--- config.mk ---
export PLATFORM = asap7
export DESIGN_NAME = dp_1024x32_fifo_ctrl
export DESIGN_NICKNAME = d
export VERILOG_FILES = /design/src/rtl/dp_1024x32_fifo_ctrl.sv
export SDC_FILE = /design/constraint.sdc
export NUM_CORES = 1
export LEC_CHECK = 0
export ABC_CLOCK_PERIOD_IN_PS = 845
export BUFFER_PORTS_ARGS = -buffer_cell BUFx3_ASAP7_75t_R
export CELL_PAD_IN_SITES_DETAIL_PLACEMENT = 0
export CELL_PAD_IN_SITES_GLOBAL_PLACEMENT = 2
export CORE_MARGIN = 1
export CORE_UTILIZATION = 39
export CORNER = TC
export DETAILED_ROUTE_END_ITERATION = 12
export PLACE_DENSITY_LB_ADDON = 0.1
export RECOVER_POWER = 50
export REMOVE_ABC_BUFFERS = 1
export SLEW_MARGIN = 20
export SYNTH_ARGS = -nofsm -noshare
export SYNTH_HDL_FRONTEND = slang
export SYNTH_SLANG_ARGS = --single-unit
--- constraint.sdc ---
# times in ps, capacitances in fF
create_clock -name Clock -period 845 [get_ports Clock]
set_input_delay 169 -clock Clock [delete_from_list [all_inputs] [get_ports Clock]]
set_output_delay 169 -clock Clock [all_outputs]
set_load 1 [all_outputs]
--- src/rtl/dp_1024x32_fifo_ctrl.sv ---
// Streaming FIFO controller wrapped around a dual-port EBR with per-byte parity side bits.
// Prefetches RAM words into a 2-entry output buffer so the consumer sees 1 word/cycle.
module dp_1024x32_fifo_ctrl #(
    parameter int unsigned AddrWidth = 10,
    parameter int unsigned DataWidth = 32,
    parameter int unsigned ParWidth  = 4
) (
    input  logic                 Clock,
    input  logic                 ResetN,
    input  logic [DataWidth-1:0] InData,
    input  logic                 InValid,
    output logic                 InReady,
    output logic [DataWidth-1:0] OutData,
    output logic                 OutErr,
    output logic                 OutValid,
    input  logic                 OutReady,
    output logic [AddrWidth+1:0] Level,
    output logic                 ErrSticky,
    output logic [AddrWidth-1:0] WrAddress,
    output logic [DataWidth-1:0] Data,
    output logic [ParWidth-1:0]  EDI,
    output logic                 WrEn,
    output logic [AddrWidth-1:0] RdAddress,
    output logic                 RdEn,
    input  logic [DataWidth-1:0] Q,
    input  logic [ParWidth-1:0]  EDO
);

    localparam int unsigned Depth = 2 ** AddrWidth;
    localparam int unsigned CntW  = AddrWidth + 1;
    localparam int unsigned LvlW  = AddrWidth + 2;
    localparam int unsigned EntW  = DataWidth + 1;

    logic [AddrWidth-1:0] wr_ptr;
    logic [AddrWidth-1:0] rd_ptr;
    logic [CntW-1:0]      ram_words;
    logic                 inflight;
    logic [1:0]           occ;
    logic [EntW-1:0]      buf0;
    logic [EntW-1:0]      buf1;

    logic                 push_c;
    logic                 pop_c;
    logic                 rd_en_c;
    logic [2:0]           slots_c;
    logic                 load_err_c;
    logic [1:0]           occ_n;
    logic [EntW-1:0]      buf0_n;
    logic [EntW-1:0]      buf1_n;

    // Handshakes and RAM port drive
    assign InReady   = ResetN & (ram_words < CntW'(Depth));
    assign OutValid  = (occ != 2'd0);
    assign OutData   = buf0[DataWidth-1:0];
    assign OutErr    = buf0[DataWidth];
    assign push_c    = InValid & InReady;
    assign pop_c     = OutValid & OutReady;
    assign slots_c   = 3'(occ) + 3'(inflight) - 3'(pop_c);
    assign rd_en_c   = (ram_words != CntW'(0)) & (slots_c < 3'd2);

    assign WrEn      = push_c;
    assign Data      = InData;
    assign WrAddress = wr_ptr;
    assign RdEn      = rd_en_c;
    assign RdAddress = rd_ptr;
    assign Level     = LvlW'(ram_words) + LvlW'(inflight) + LvlW'(occ);

    // Even parity per byte on the write side
    always_comb begin
        EDI = '0;
        for (int unsigned i = 0; i < ParWidth; i++) begin
            EDI[i] = ^InData[8*i +: 8];
        end
    end

    // Parity check of the word returning from the RAM
    always_comb begin
        load_err_c = 1'b0;
        for (int unsigned i = 0; i < ParWidth; i++) begin
            load_err_c = load_err_c | ((^Q[8*i +: 8]) ^ EDO[i]);
        end
    end

    // Output buffer: pop shifts entry 1 to head, then a returning word fills the first free slot
    always_comb begin
        occ_n  = occ;
        buf0_n = buf0;
        buf1_n = buf1;
        if (pop_c) begin
            buf0_n = buf1;
            occ_n  = occ - 2'd1;
        end
        if (inflight) begin
            if (occ_n == 2'd0) begin
                buf0_n = {load_err_c, Q};
            end else begin
                buf1_n = {load_err_c, Q};
            end
            occ_n = occ_n + 2'd1;
        end
    end

    always_ff @(posedge Clock or negedge ResetN) begin
        if (!ResetN) begin
            wr_ptr    <= '0;
            rd_ptr    <= '0;
            ram_words <= '0;
            inflight  <= 1'b0;
            occ       <= 2'd0;
            buf0      <= '0;
            buf1      <= '0;
            ErrSticky <= 1'b0;
        end else begin
            if (push_c) begin
                wr_ptr <= wr_ptr + AddrWidth'(1);
            end
            if (rd_en_c) begin
                rd_ptr <= rd_ptr + AddrWidth'(1);
            end
            if (push_c && !rd_en_c) begin
                ram_words <= ram_words + CntW'(1);
            end else if (!push_c && rd_en_c) begin
                ram_words <= ram_words - CntW'(1);
            end
            inflight <= rd_en_c;
            occ      <= occ_n;
            buf0     <= buf0_n;
            buf1     <= buf1_n;
            if (inflight && load_err_c) begin
                ErrSticky <= 1'b1;
            end
        end
    end

endmodule

==> flow_summary.ini, run 1 <==
[status]
status = complete, but fails checks
violations = max-slew violations

[layout]
layoutNonFillerInstCount = 964
final_cell_area_sq_um = 111
fin_nets = 922
areaGrowthSynthToFinish_pct = 21.9
fillerInstances = 1227
n_antenna_cell = 0
drive_gt1_share_pct = 41.9

[grt]
overflow = 0
grt_pass1_wl_mm = 3.02
track_usage_pct = 7.70
grt_pass1_vias = 6045
grt_max_degree = 66

[die]
die-area_sq_um = 299
coreArea_sq_um = 230
die_x_um = 17.3
fp.dieH_um = 17.3
io_pins = 178
row_count = 56
start_util_pct = 39.6

[yosys]
seq_area_frac_synth_pct = 41.9
yosys_warnings = 1
synth_comb_area_leader = XOR/XNOR gates
synth-xor-area-share_pct = 16.7
avgSynthCellArea_sq_um = 0.148
ys.flop_type = DFFASRHQNx1
syn_inst = 618
synth_compound_area_share_pct = 16.3
synth-adder-area-share_pct = 0.671
synth_top_area_share_pct = 41.9
ys_top_cells_by_area = DFFASRHQNx1, XNOR2x2, AO21x1, AOI211x1, BUFx2
synth.distinct_cells = 37
ys_ff_latch = 101
synth_largest_area_cell = DFFASRHQNx1
async_flop_share_pct = 100
syn-cell-area_sq_um = 91.3
yosys.area_share.simple_pct = 15.1

[power_and_ir_drop]
leakage_nw = 75.4
irDropWorstVdd_uv = 1820
powerDensity_nw_per_um2 = 7620

[routing]
drcViolationCount = 0
vias_per_cell = 6.39
wl_m3_um = 919
m4_length_um = 140
dr.pass1.iters = 4
ant_nets = 0
vias = 6161
wl_m2_um = 750
drtIter0Drc = 149
wl_mm = 1.90
routedWlPerCell_um = 1.97

[cts]
h-tree-depth = 3
cts-root-buf = BUFx4
cts_resized = 0
numCtsBuffers = 9
clk_latency_ps = 67
cts_setup_buffers = 0
ctsHoldBuffers = 0
cts.path.max_buffers = 2
cts_sinks = 101
cts_tree = built
path_clk_slew_ps = 32

[timing]
relSlewSlack_pct = -2.91
skew_ps = 5.68
period_needed_ps = 665
setup_violations = 0
min_period_over_period_pct = 78.7
worst_slack_ps = 180
tns_ps = 0
hold_viol_final = 0
fmax_ghz = 1.50
maxSlewViolCount = 31
rsz0062_at_grt = no
tightest_slew_ps = 329

[min_path]
min_path_cells = 1
hold_path_class = flop to flop

[setup_path]
startpoint_type = flop
arrival_ps = 496
critPathMaxFanout = 7
path_class = flop to primary output
worstPathRequired_ps = 676
reg2regPathDepth = 11
cp-end-kind = primary output
reg2reg_slack_ps = 344

[place]
dpl-instance-area_sq_um = 110
place.gp.congestion = 0.540
placed_cells = 948
dp_hpwl_mm = 1.41
portBuffers = 177
pre_cts_ws_ps = 227

[run]
max_cap_viol_count = 0
-- layer usage --
layer | global-route usage, % | vias up | share of wire [%]
M4 | 2.19 | 107 | 7.4
M2 | 17.4 | 3383 | 39
M7 | 0 | - | 0
M1 | - | 2323 | -
M5 | 2.91 | 0 | 4.7
M6 | 0 | 0 | 0
M3 | 15.3 | 348 | 48
-- synthesized netlist by cell type (6+ instances only) --
library cell	count
DFFASRHQNx1	101
XNOR2x2	81
INVx1	73
AO21x1	72
BUFx2	57
AND2x2	44
NOR2x1	40
AOI211x1	32
OR3x1	15
XOR2x2	11
OA21x2	8
OR2x2	8
AND3x1	7
NAND2x1	7
OR4x1	6
OR5x1	6
-- through the flow --
stage	power, mW	hold WS, ps	utilization [%]
final	0.848	54.5	48.3
after global routing	0.886	55.8	48.3
after CTS	0.861	55.0	48.5
after detailed placement	0.779	56.2	47.8
after global placement	0.774	56.6	47.6
after floorplan	0.638	53.8	-
-- worst paths after layout --
check                                    startpoint                   endpoint
max in group asynchronous                    ResetN       buf1[26]$_DFFE_PN0P_
setup / recovery           ram_words[0]$_DFFE_PN0P_                  Level[10]
hold reg to reg               ErrSticky$_DFFE_PN0P_      ErrSticky$_DFFE_PN0P_
hold / removal                ErrSticky$_DFFE_PN0P_      ErrSticky$_DFFE_PN0P_
setup reg to reg           ram_words[2]$_DFFE_PN0P_  ram_words[10]$_DFFE_PN0P_
min in group asynchronous                    ResetN   ram_words[4]$_DFFE_PN0P_
-- registers in the layout (all words and copies together), names as in the netlist --
name       cells
occ            2
ram_words     11
WrAddress     10
buf0          33
RdAddress     10
ErrSticky      1
inflight       1
buf1          33
-- kinds of logic (layout without fill, tap and decap cells) --
kind of cell | Yosys count | in the layout
AO/OA/AOI/OAI | 129 | 129
XOR/XNOR | 95 | 95
adder cells (fa/ha/maj) | 3 | 3
buffers and inverters | 140 | 274
flip-flops | 101 | 101
other | 1 | 101
AND/OR/NAND/NOR | 149 | 149
-- power breakdown --
part,switching [mW],internal (mW),total [mW]
sequential,0.0643,0.237,0.302
combinational,0.210,0.254,0.464
clock,0.0495,0.0329,0.0823
-- critical path, cell delays in order (launching register included) --
cell and delay (ps):
DFFASRHQNx1 86, INVx1 45, FAx1 26, INVx1 19, FAx1 32, OR3x1 47
OR3x1 43, OR3x1 42, OR3x1 39, XNOR2x2 32, BUFx3 17
-- placed cells by master, fill, tap and decap left out, drive strengths merged --
cell / n
OA31: 1
NAND3: 2
OR5: 6
AND4: 7
AO32: 3
AO33: 1
AO21: 72
OR4: 6
BUF: 194
OR3: 15
NAND2: 7
INV: 80
NOR3: 1
AOI21: 3
OAI21: 5
XOR2: 12
XNOR2: 83
OA211: 3
TIEHI: 101
FA: 3
OAI22: 1
AND5: 5
OA21: 8
OR2: 8
AOI211: 32
AND3: 8
AND2: 44
DFFASRHQN: 101
NOR2: 40
-- area by class of cell --
class | instances | area [sq um] | area share, %
Clock buffer | 12 | 1.40 | 1.26
Clock inverter | 4 | 0.350 | 0.315
Inverter | 76 | 3.35 | 3.02
Multi-Input combinational cell | 376 | 44.5 | 40.0
Sequential cell | 101 | 38.3 | 34.4
Tap cell | 112 | 3.27 | 2.94
Tie cell | 101 | 4.42 | 3.97
Timing Repair Buffer | 182 | 15.6 | 14.0
Power figures use the tool's default switching activity.
==> inputs of run 2 (changes only) <==
--- a/config.mk
+++ b/config.mk
@@ -5,12 +5,12 @@
 export SDC_FILE = /design/constraint.sdc
 export NUM_CORES = 1
 export LEC_CHECK = 0
-export ABC_CLOCK_PERIOD_IN_PS = 845
+export ABC_CLOCK_PERIOD_IN_PS = 640
 export BUFFER_PORTS_ARGS = -buffer_cell BUFx3_ASAP7_75t_R
 export CELL_PAD_IN_SITES_DETAIL_PLACEMENT = 0
 export CELL_PAD_IN_SITES_GLOBAL_PLACEMENT = 2
 export CORE_MARGIN = 1
-export CORE_UTILIZATION = 39
+export CORE_UTILIZATION = 36
 export CORNER = TC
 export DETAILED_ROUTE_END_ITERATION = 12
 export PLACE_DENSITY_LB_ADDON = 0.1
==> constraint.sdc (replaced) <==
# times in ps, capacitances in fF
create_clock -name Clock -period 640 [get_ports Clock]
set_input_delay 128 -clock Clock [delete_from_list [all_inputs] [get_ports Clock]]
set_output_delay 128 -clock Clock [all_outputs]
set_load 1 [all_outputs]
==> flow_summary.ini, run 2 (synthesized netlist as in run 1, its figures left out) <==
[die]
io_pins = 178
start_util_pct = 36.7
fp.dieH_um = 17.9
coreArea_sq_um = 249
die-area_sq_um = 321
row_count = 58
die_x_um = 17.9

[layout]
layoutNonFillerInstCount = 969
utilization_pct = 45.1
multi_input_area_sq_um = 44.5
layout_commonest_cell = BUFx3
drive_gt1_share_pct = 42.1
areaGrowthSynthToFinish_pct = 22.8
fillerInstances = 1290
final_cell_mix = BUFx3, DFFASRHQNx1, TIEHIx1
fin_nets = 923
top_regs = buf0: 33 flops, buf1: 33 flops, ram_words: 11 flops
seq_area_sq_um = 38.3
n_antenna_cell = 0

[setup_path]
path_class = flop to primary output
startpoint_type = flop
crit_slowest_cell = DFFASRHQNx1
slowest_delay_ps = 82
cp-end-kind = primary output
critPathMaxFanout = 6
cp_common_cell = OR3x1
cpLargestDelayFamily = simple AND/OR/NAND/NOR gates
worstPathRequired_ps = 512
path_cells = INVx1, FAx1, INVx1, FAx1, OR3x1, OR3x1, OR3x1, OR3x1, XNOR2x2, BUFx3
arrival_ps = 485
critPathBufInv = 3
reg2reg_slack_ps = 128

[routing]
vias_per_cell = 6.37
drtIter0Drc = 71
routedWlPerCell_um = 1.97
ant_nets = 0
m4_length_um = 161
dr.pass1.iters = 4
wl_m3_um = 876
drcViolationCount = 0
wl_m2_um = 754
vias = 6175
wl_mm = 1.91
highest_layer = M5

[status]
violations = max-slew violations
status = complete, but fails checks

[grt]
overflow = 0
grt_pass1_vias = 6095
grt_pass1_wl_mm = 3.03
grt_max_degree = 102
track_usage_pct = 7.21

[cts]
cts.path.max_buffers = 2
numCtsBuffers = 9
cts_sinks = 101
clk_latency_ps = 69
ctsHoldBuffers = 0
cts-root-buf = BUFx4
path_clk_slew_ps = 31
cts_tree = built
h-tree-depth = 3

[min_path]
hold_path_class = flop to flop

[timing]
worst_slack_ps = 26.6
setup_violations = 0
tns_ps = 0
tightest_slew_ps = 454
period_needed_ps = 613
hold_viol_final = 0
rsz0062_at_grt = no
maxSlewViolCount = 102
fmax_ghz = 1.63
min_period_over_period_pct = 95.8
relSlewSlack_pct = -41.9
skew_ps = 6.35

[run]
max_cap_viol_count = 0

[place]
place.gp.congestion = 0.555
pre_cts_ws_ps = 92.3
dp_hpwl_mm = 1.39
placed_cells = 951
portBuffers = 177

[power_and_ir_drop]
powerDensity_nw_per_um2 = 10100
irDropWorstVdd_uv = 2920
leakage_nw = 75.7
fin_total_pwr_mw = 1.13
run 2: cell types whose count changed in the layout (fill, tap and decap cells not counted), moves of 2 or more:
cell / previous run / this run
INVx3: 3 / 1
BUFx3: 151 / 154
CKINVDCx5p33: 0 / 2
BUFx2: 30 / 28
run 2: final timing paths:
path / cells after the start / startpoint / end
worst max register to register: 11 / ram_words[2]$_DFFE_PN0P_ / ram_words[10]$_DFFE_PN0P_
worst min register to register: 1 / ErrSticky$_DFFE_PN0P_ / ErrSticky$_DFFE_PN0P_
worst min-delay path: 1 / ErrSticky$_DFFE_PN0P_ / ErrSticky$_DFFE_PN0P_
max in group asynchronous: 2 / ResetN / buf1[5]$_DFFE_PN0P_
worst max-delay path: 10 / inflight$_DFF_PN0_ / Level[10]
min in group asynchronous: 2 / ResetN / ram_words[6]$_DFFE_PN0P_
run 2: final cells by class:
type	count	area share, %
clock buffers	10	1.00
clock inverters	6	1.17
inverters	76	3.01
multi-input cells	376	39.7
flip-flops and latches	101	34.2
well taps	116	3.02
tie cells	101	3.94
repair buffers	183	14.0
run 2: timing repair:
action	CTS	global route
resized for setup	0	1
endpoints found under the hold margin	0	0
setup endpoints to repair	0	1
setup buffers	0	2
run 2: stage by stage:
| stage | hold WS, ps | area (sq um) |
|---|---|---|
| finish | 53.0 | 112 |
| global route | 56.6 | 112 |
| floorplan | 53.8 | 90.6 |
| CTS | 54.8 | 112 |
| global placement | 56.5 | 110 |
| detailed placement | 56.3 | 110 |
run 2: routing by layer:
metal  up-vias  global-route usage (%)
M1        2325                       -
M2        3363                    16.8
M3         364                    13.3
M4         123                    2.35
M5           0                    3.28
M6           0                       0
M7           -                       0
run 2: power by group:
group / switching [mW] / leakage [nW] / internal, mW
Clock: 0.0736 / 2.34 / 0.0396
Sequential: 0.0843 / 17.7 / 0.314
Combinational: 0.279 / 55.6 / 0.341
Total: 0.437 / 75.7 / 0.694
==> inputs of run 3 (changes only) <==
--- a/config.mk
+++ b/config.mk
@@ -5,6 +5,7 @@
 export SDC_FILE = /design/constraint.sdc
 export NUM_CORES = 1
 export LEC_CHECK = 0
+export ABC_AREA = 1
 export ABC_CLOCK_PERIOD_IN_PS = 640
 export BUFFER_PORTS_ARGS = -buffer_cell BUFx3_ASAP7_75t_R
 export CELL_PAD_IN_SITES_DETAIL_PLACEMENT = 0
==> constraint.sdc (replaced) <==
# times in ps, capacitances in fF
create_clock -name Clock -period 640 [get_ports Clock]
set_input_delay 32 -clock Clock [delete_from_list [all_inputs] [get_ports Clock]]
set_output_delay 32 -clock Clock [all_outputs]
set_load 1 [all_outputs]
==> flow_summary.ini, run 3 <==
[routing]
routedWlPerCell_um = 1.93
vias_per_cell = 6.10
wl_m2_um = 805
drtIter0Drc = 140
drcViolationCount = 0
dr.pass1.iters = 4
m4_length_um = 177
wl_mm = 2.10
vias = 6641
ant_nets = 0
wl_m3_mm = 1.05

[yosys]
avgSynthCellArea_sq_um = 0.141
synth.most_common_cell = INVx1
async_flop_share_pct = 100
synth.distinct_cells = 29
syn-cell-area_sq_um = 92.6
yosys_warnings = 1
synth_largest_area_cell = DFFASRHQNx1
ys_top_cells_by_area = DFFASRHQNx1, XOR2x2, INVx1, AO221x1, AND2x2
seq_area_frac_synth_pct = 41.4
synth_top_area_share_pct = 41.4
synthTopCellsByCount = INVx1, DFFASRHQNx1, XOR2x2
ys.flop_type = DFFASRHQNx1
syn_inst = 656
ys_ff_latch = 101

[cts]
cts-root-buf = BUFx4
cts_resized = 0
cts.path.max_buffers = 2
clk_latency_ps = 67
path_clk_slew_ps = 31
cts_tree = built
numCtsBuffers = 9
h-tree-depth = 3
cts_sinks = 101

[timing]
fin_hold_ws_ps = 3.21
skew_ps = 5.24
maxSlewViolCount = 0
setup_violations = 0
min_period_over_period_pct = 78.0
rsz0062_at_grt = no
period_needed_ps = 499
tightest_slew_ps = 226
relSlewSlack_pct = 29.4
fmax_ghz = 2.00
hold_viol_final = 0
tns_ps = 0

[min_path]
hold_path_class = input port to flop
min_path_cells = 3
hold_start = Q[12]
hold_path_end = buf1[12]$_DFFE_PN0P_

[die]
die-area_sq_um = 325
row_count = 59
start_util_pct = 36.4
io_pins = 178
coreArea_sq_um = 255
fp.dieH_um = 18.0
die_x_um = 18.0

[layout]
layout_commonest_cell = BUFx2
fin_nets = 1042
drive_gt1_share_pct = 44.8
n_antenna_cell = 0
final_cell_area_sq_um = 118
fillerInstances = 1368
areaGrowthSynthToFinish_pct = 27.7
final_cell_mix = BUFx2, BUFx3, INVx1
utilization_pct = 46.4
top_regs = buf0: 33 flops, buf1: 33 flops, ram_words: 11 flops

[grt]
overflow = 0
grt_pass1_vias = 6572
grt_use_m2_pct = 17.2
track_usage_pct = 7.83
use_m4_pct = 2.48
grt_pass1_wl_mm = 3.27
use_m3_pct = 16.3
grt_max_degree = 38
top_usage_layer = M2

[setup_path]
arrival_ps = 467
startpoint_type = flop
critPathMaxFanout = 4
reg2reg_slack_ps = 170
worstPathRequired_ps = 608
cp-end-kind = primary output
timing.rr.start = ram_words[2]$_DFFE_PN0P_
reg2reg_to = ram_words[6]$_DFFE_PN0P_
path_class = flop to primary output
reg2regPathDepth = 10

[power_and_ir_drop]
powerDensity_nw_per_um2 = 9800
irDropWorstVdd_uv = 2720
fin_total_pwr_mw = 1.16
leakage_nw = 81.3

[place]
place.gp.congestion = 0.546
dpl-instance-area_sq_um = 112
dp_hpwl_mm = 1.47
portBuffers = 177

[run]
max_cap_viol_count = 0

[status]
status = finished clean
run 3: worst max-delay path by stage:
stage	startpoint	to	slack (ps)	depth (start not counted)
CTS	ram_words[0]$_DFFE_PN0P_	Level[10]	132	12
global placement	ram_words[2]$_DFFE_PN0P_	ram_words[6]$_DFFE_PN0P_	177	10
floorplan	occ[0]$_DFF_PN0_	ram_words[6]$_DFFE_PN0P_	142	9
global route	ram_words[0]$_DFFE_PN0P_	Level[10]	112	12
detailed placement	ram_words[2]$_DFFE_PN0P_	ram_words[6]$_DFFE_PN0P_	170	10
finish	ram_words[0]$_DFFE_PN0P_	Level[10]	141	12
run 3: worst max-delay path, cell delays in order, from the launching register on:
cell and delay (ps):
DFFASRHQNx1 82, INVx1 36, FAx1 23, INVx1 18, FAx1 30, NOR2x1 22
AND2x2 27, NAND2x1 14, NOR2x1 22, AND3x1 44, AND3x1 35, XOR2x2 29
BUFx3 18
run 3: kinds of logic (layout without fill, tap and decap cells):
group,Yosys count,after routing,synth area share [%]
other,1,101,0.0473
XOR/XNOR,103,103,17.9
AO/OA/AOI/OAI,113,113,13.9
flip-flops,101,101,41.4
AND/OR/NAND/NOR,156,156,15.5
buffers and inverters,179,394,10.7
adder cells (fa/ha/maj),3,3,0.662
run 3: through the flow:
stage	std cells	setup slack, ps
global route	1089	112
finish	1089	141
detailed placement	998	170
global placement	998	177
floorplan	699	142
CTS	1074	132
run 3: routing by layer:
layer  share of wire, %  vias up
M4                  8.4       90
M2                   38     3643
M6                    0        0
M1                    -     2538
M5                  3.2        0
M7                    0        -
M3                   50      370
run 3: final cells by class:
class	count	area (sq um)	share of cell area, %
inverters	122	5.39	4.56
repair buffers	257	20.7	17.5
well taps	118	3.44	2.91
clock buffers	10	0.991	0.839
tie cells	101	4.42	3.74
clock inverters	5	0.642	0.543
multi-input cells	375	44.3	37.5
flip-flops and latches	101	38.3	32.4
run 3: timing repair:
action	4_1_cts	5_1_grt
hold buffers	61	13
endpoints found under the hold margin	92	13
setup buffers	0	0
run 3: report_power, final:
group / internal [mW] / switching [mW]
logic: 0.354 / 0.353
clock network: 0.0311 / 0.0666
registers: 0.308 / 0.0458
total: 0.693 / 0.466
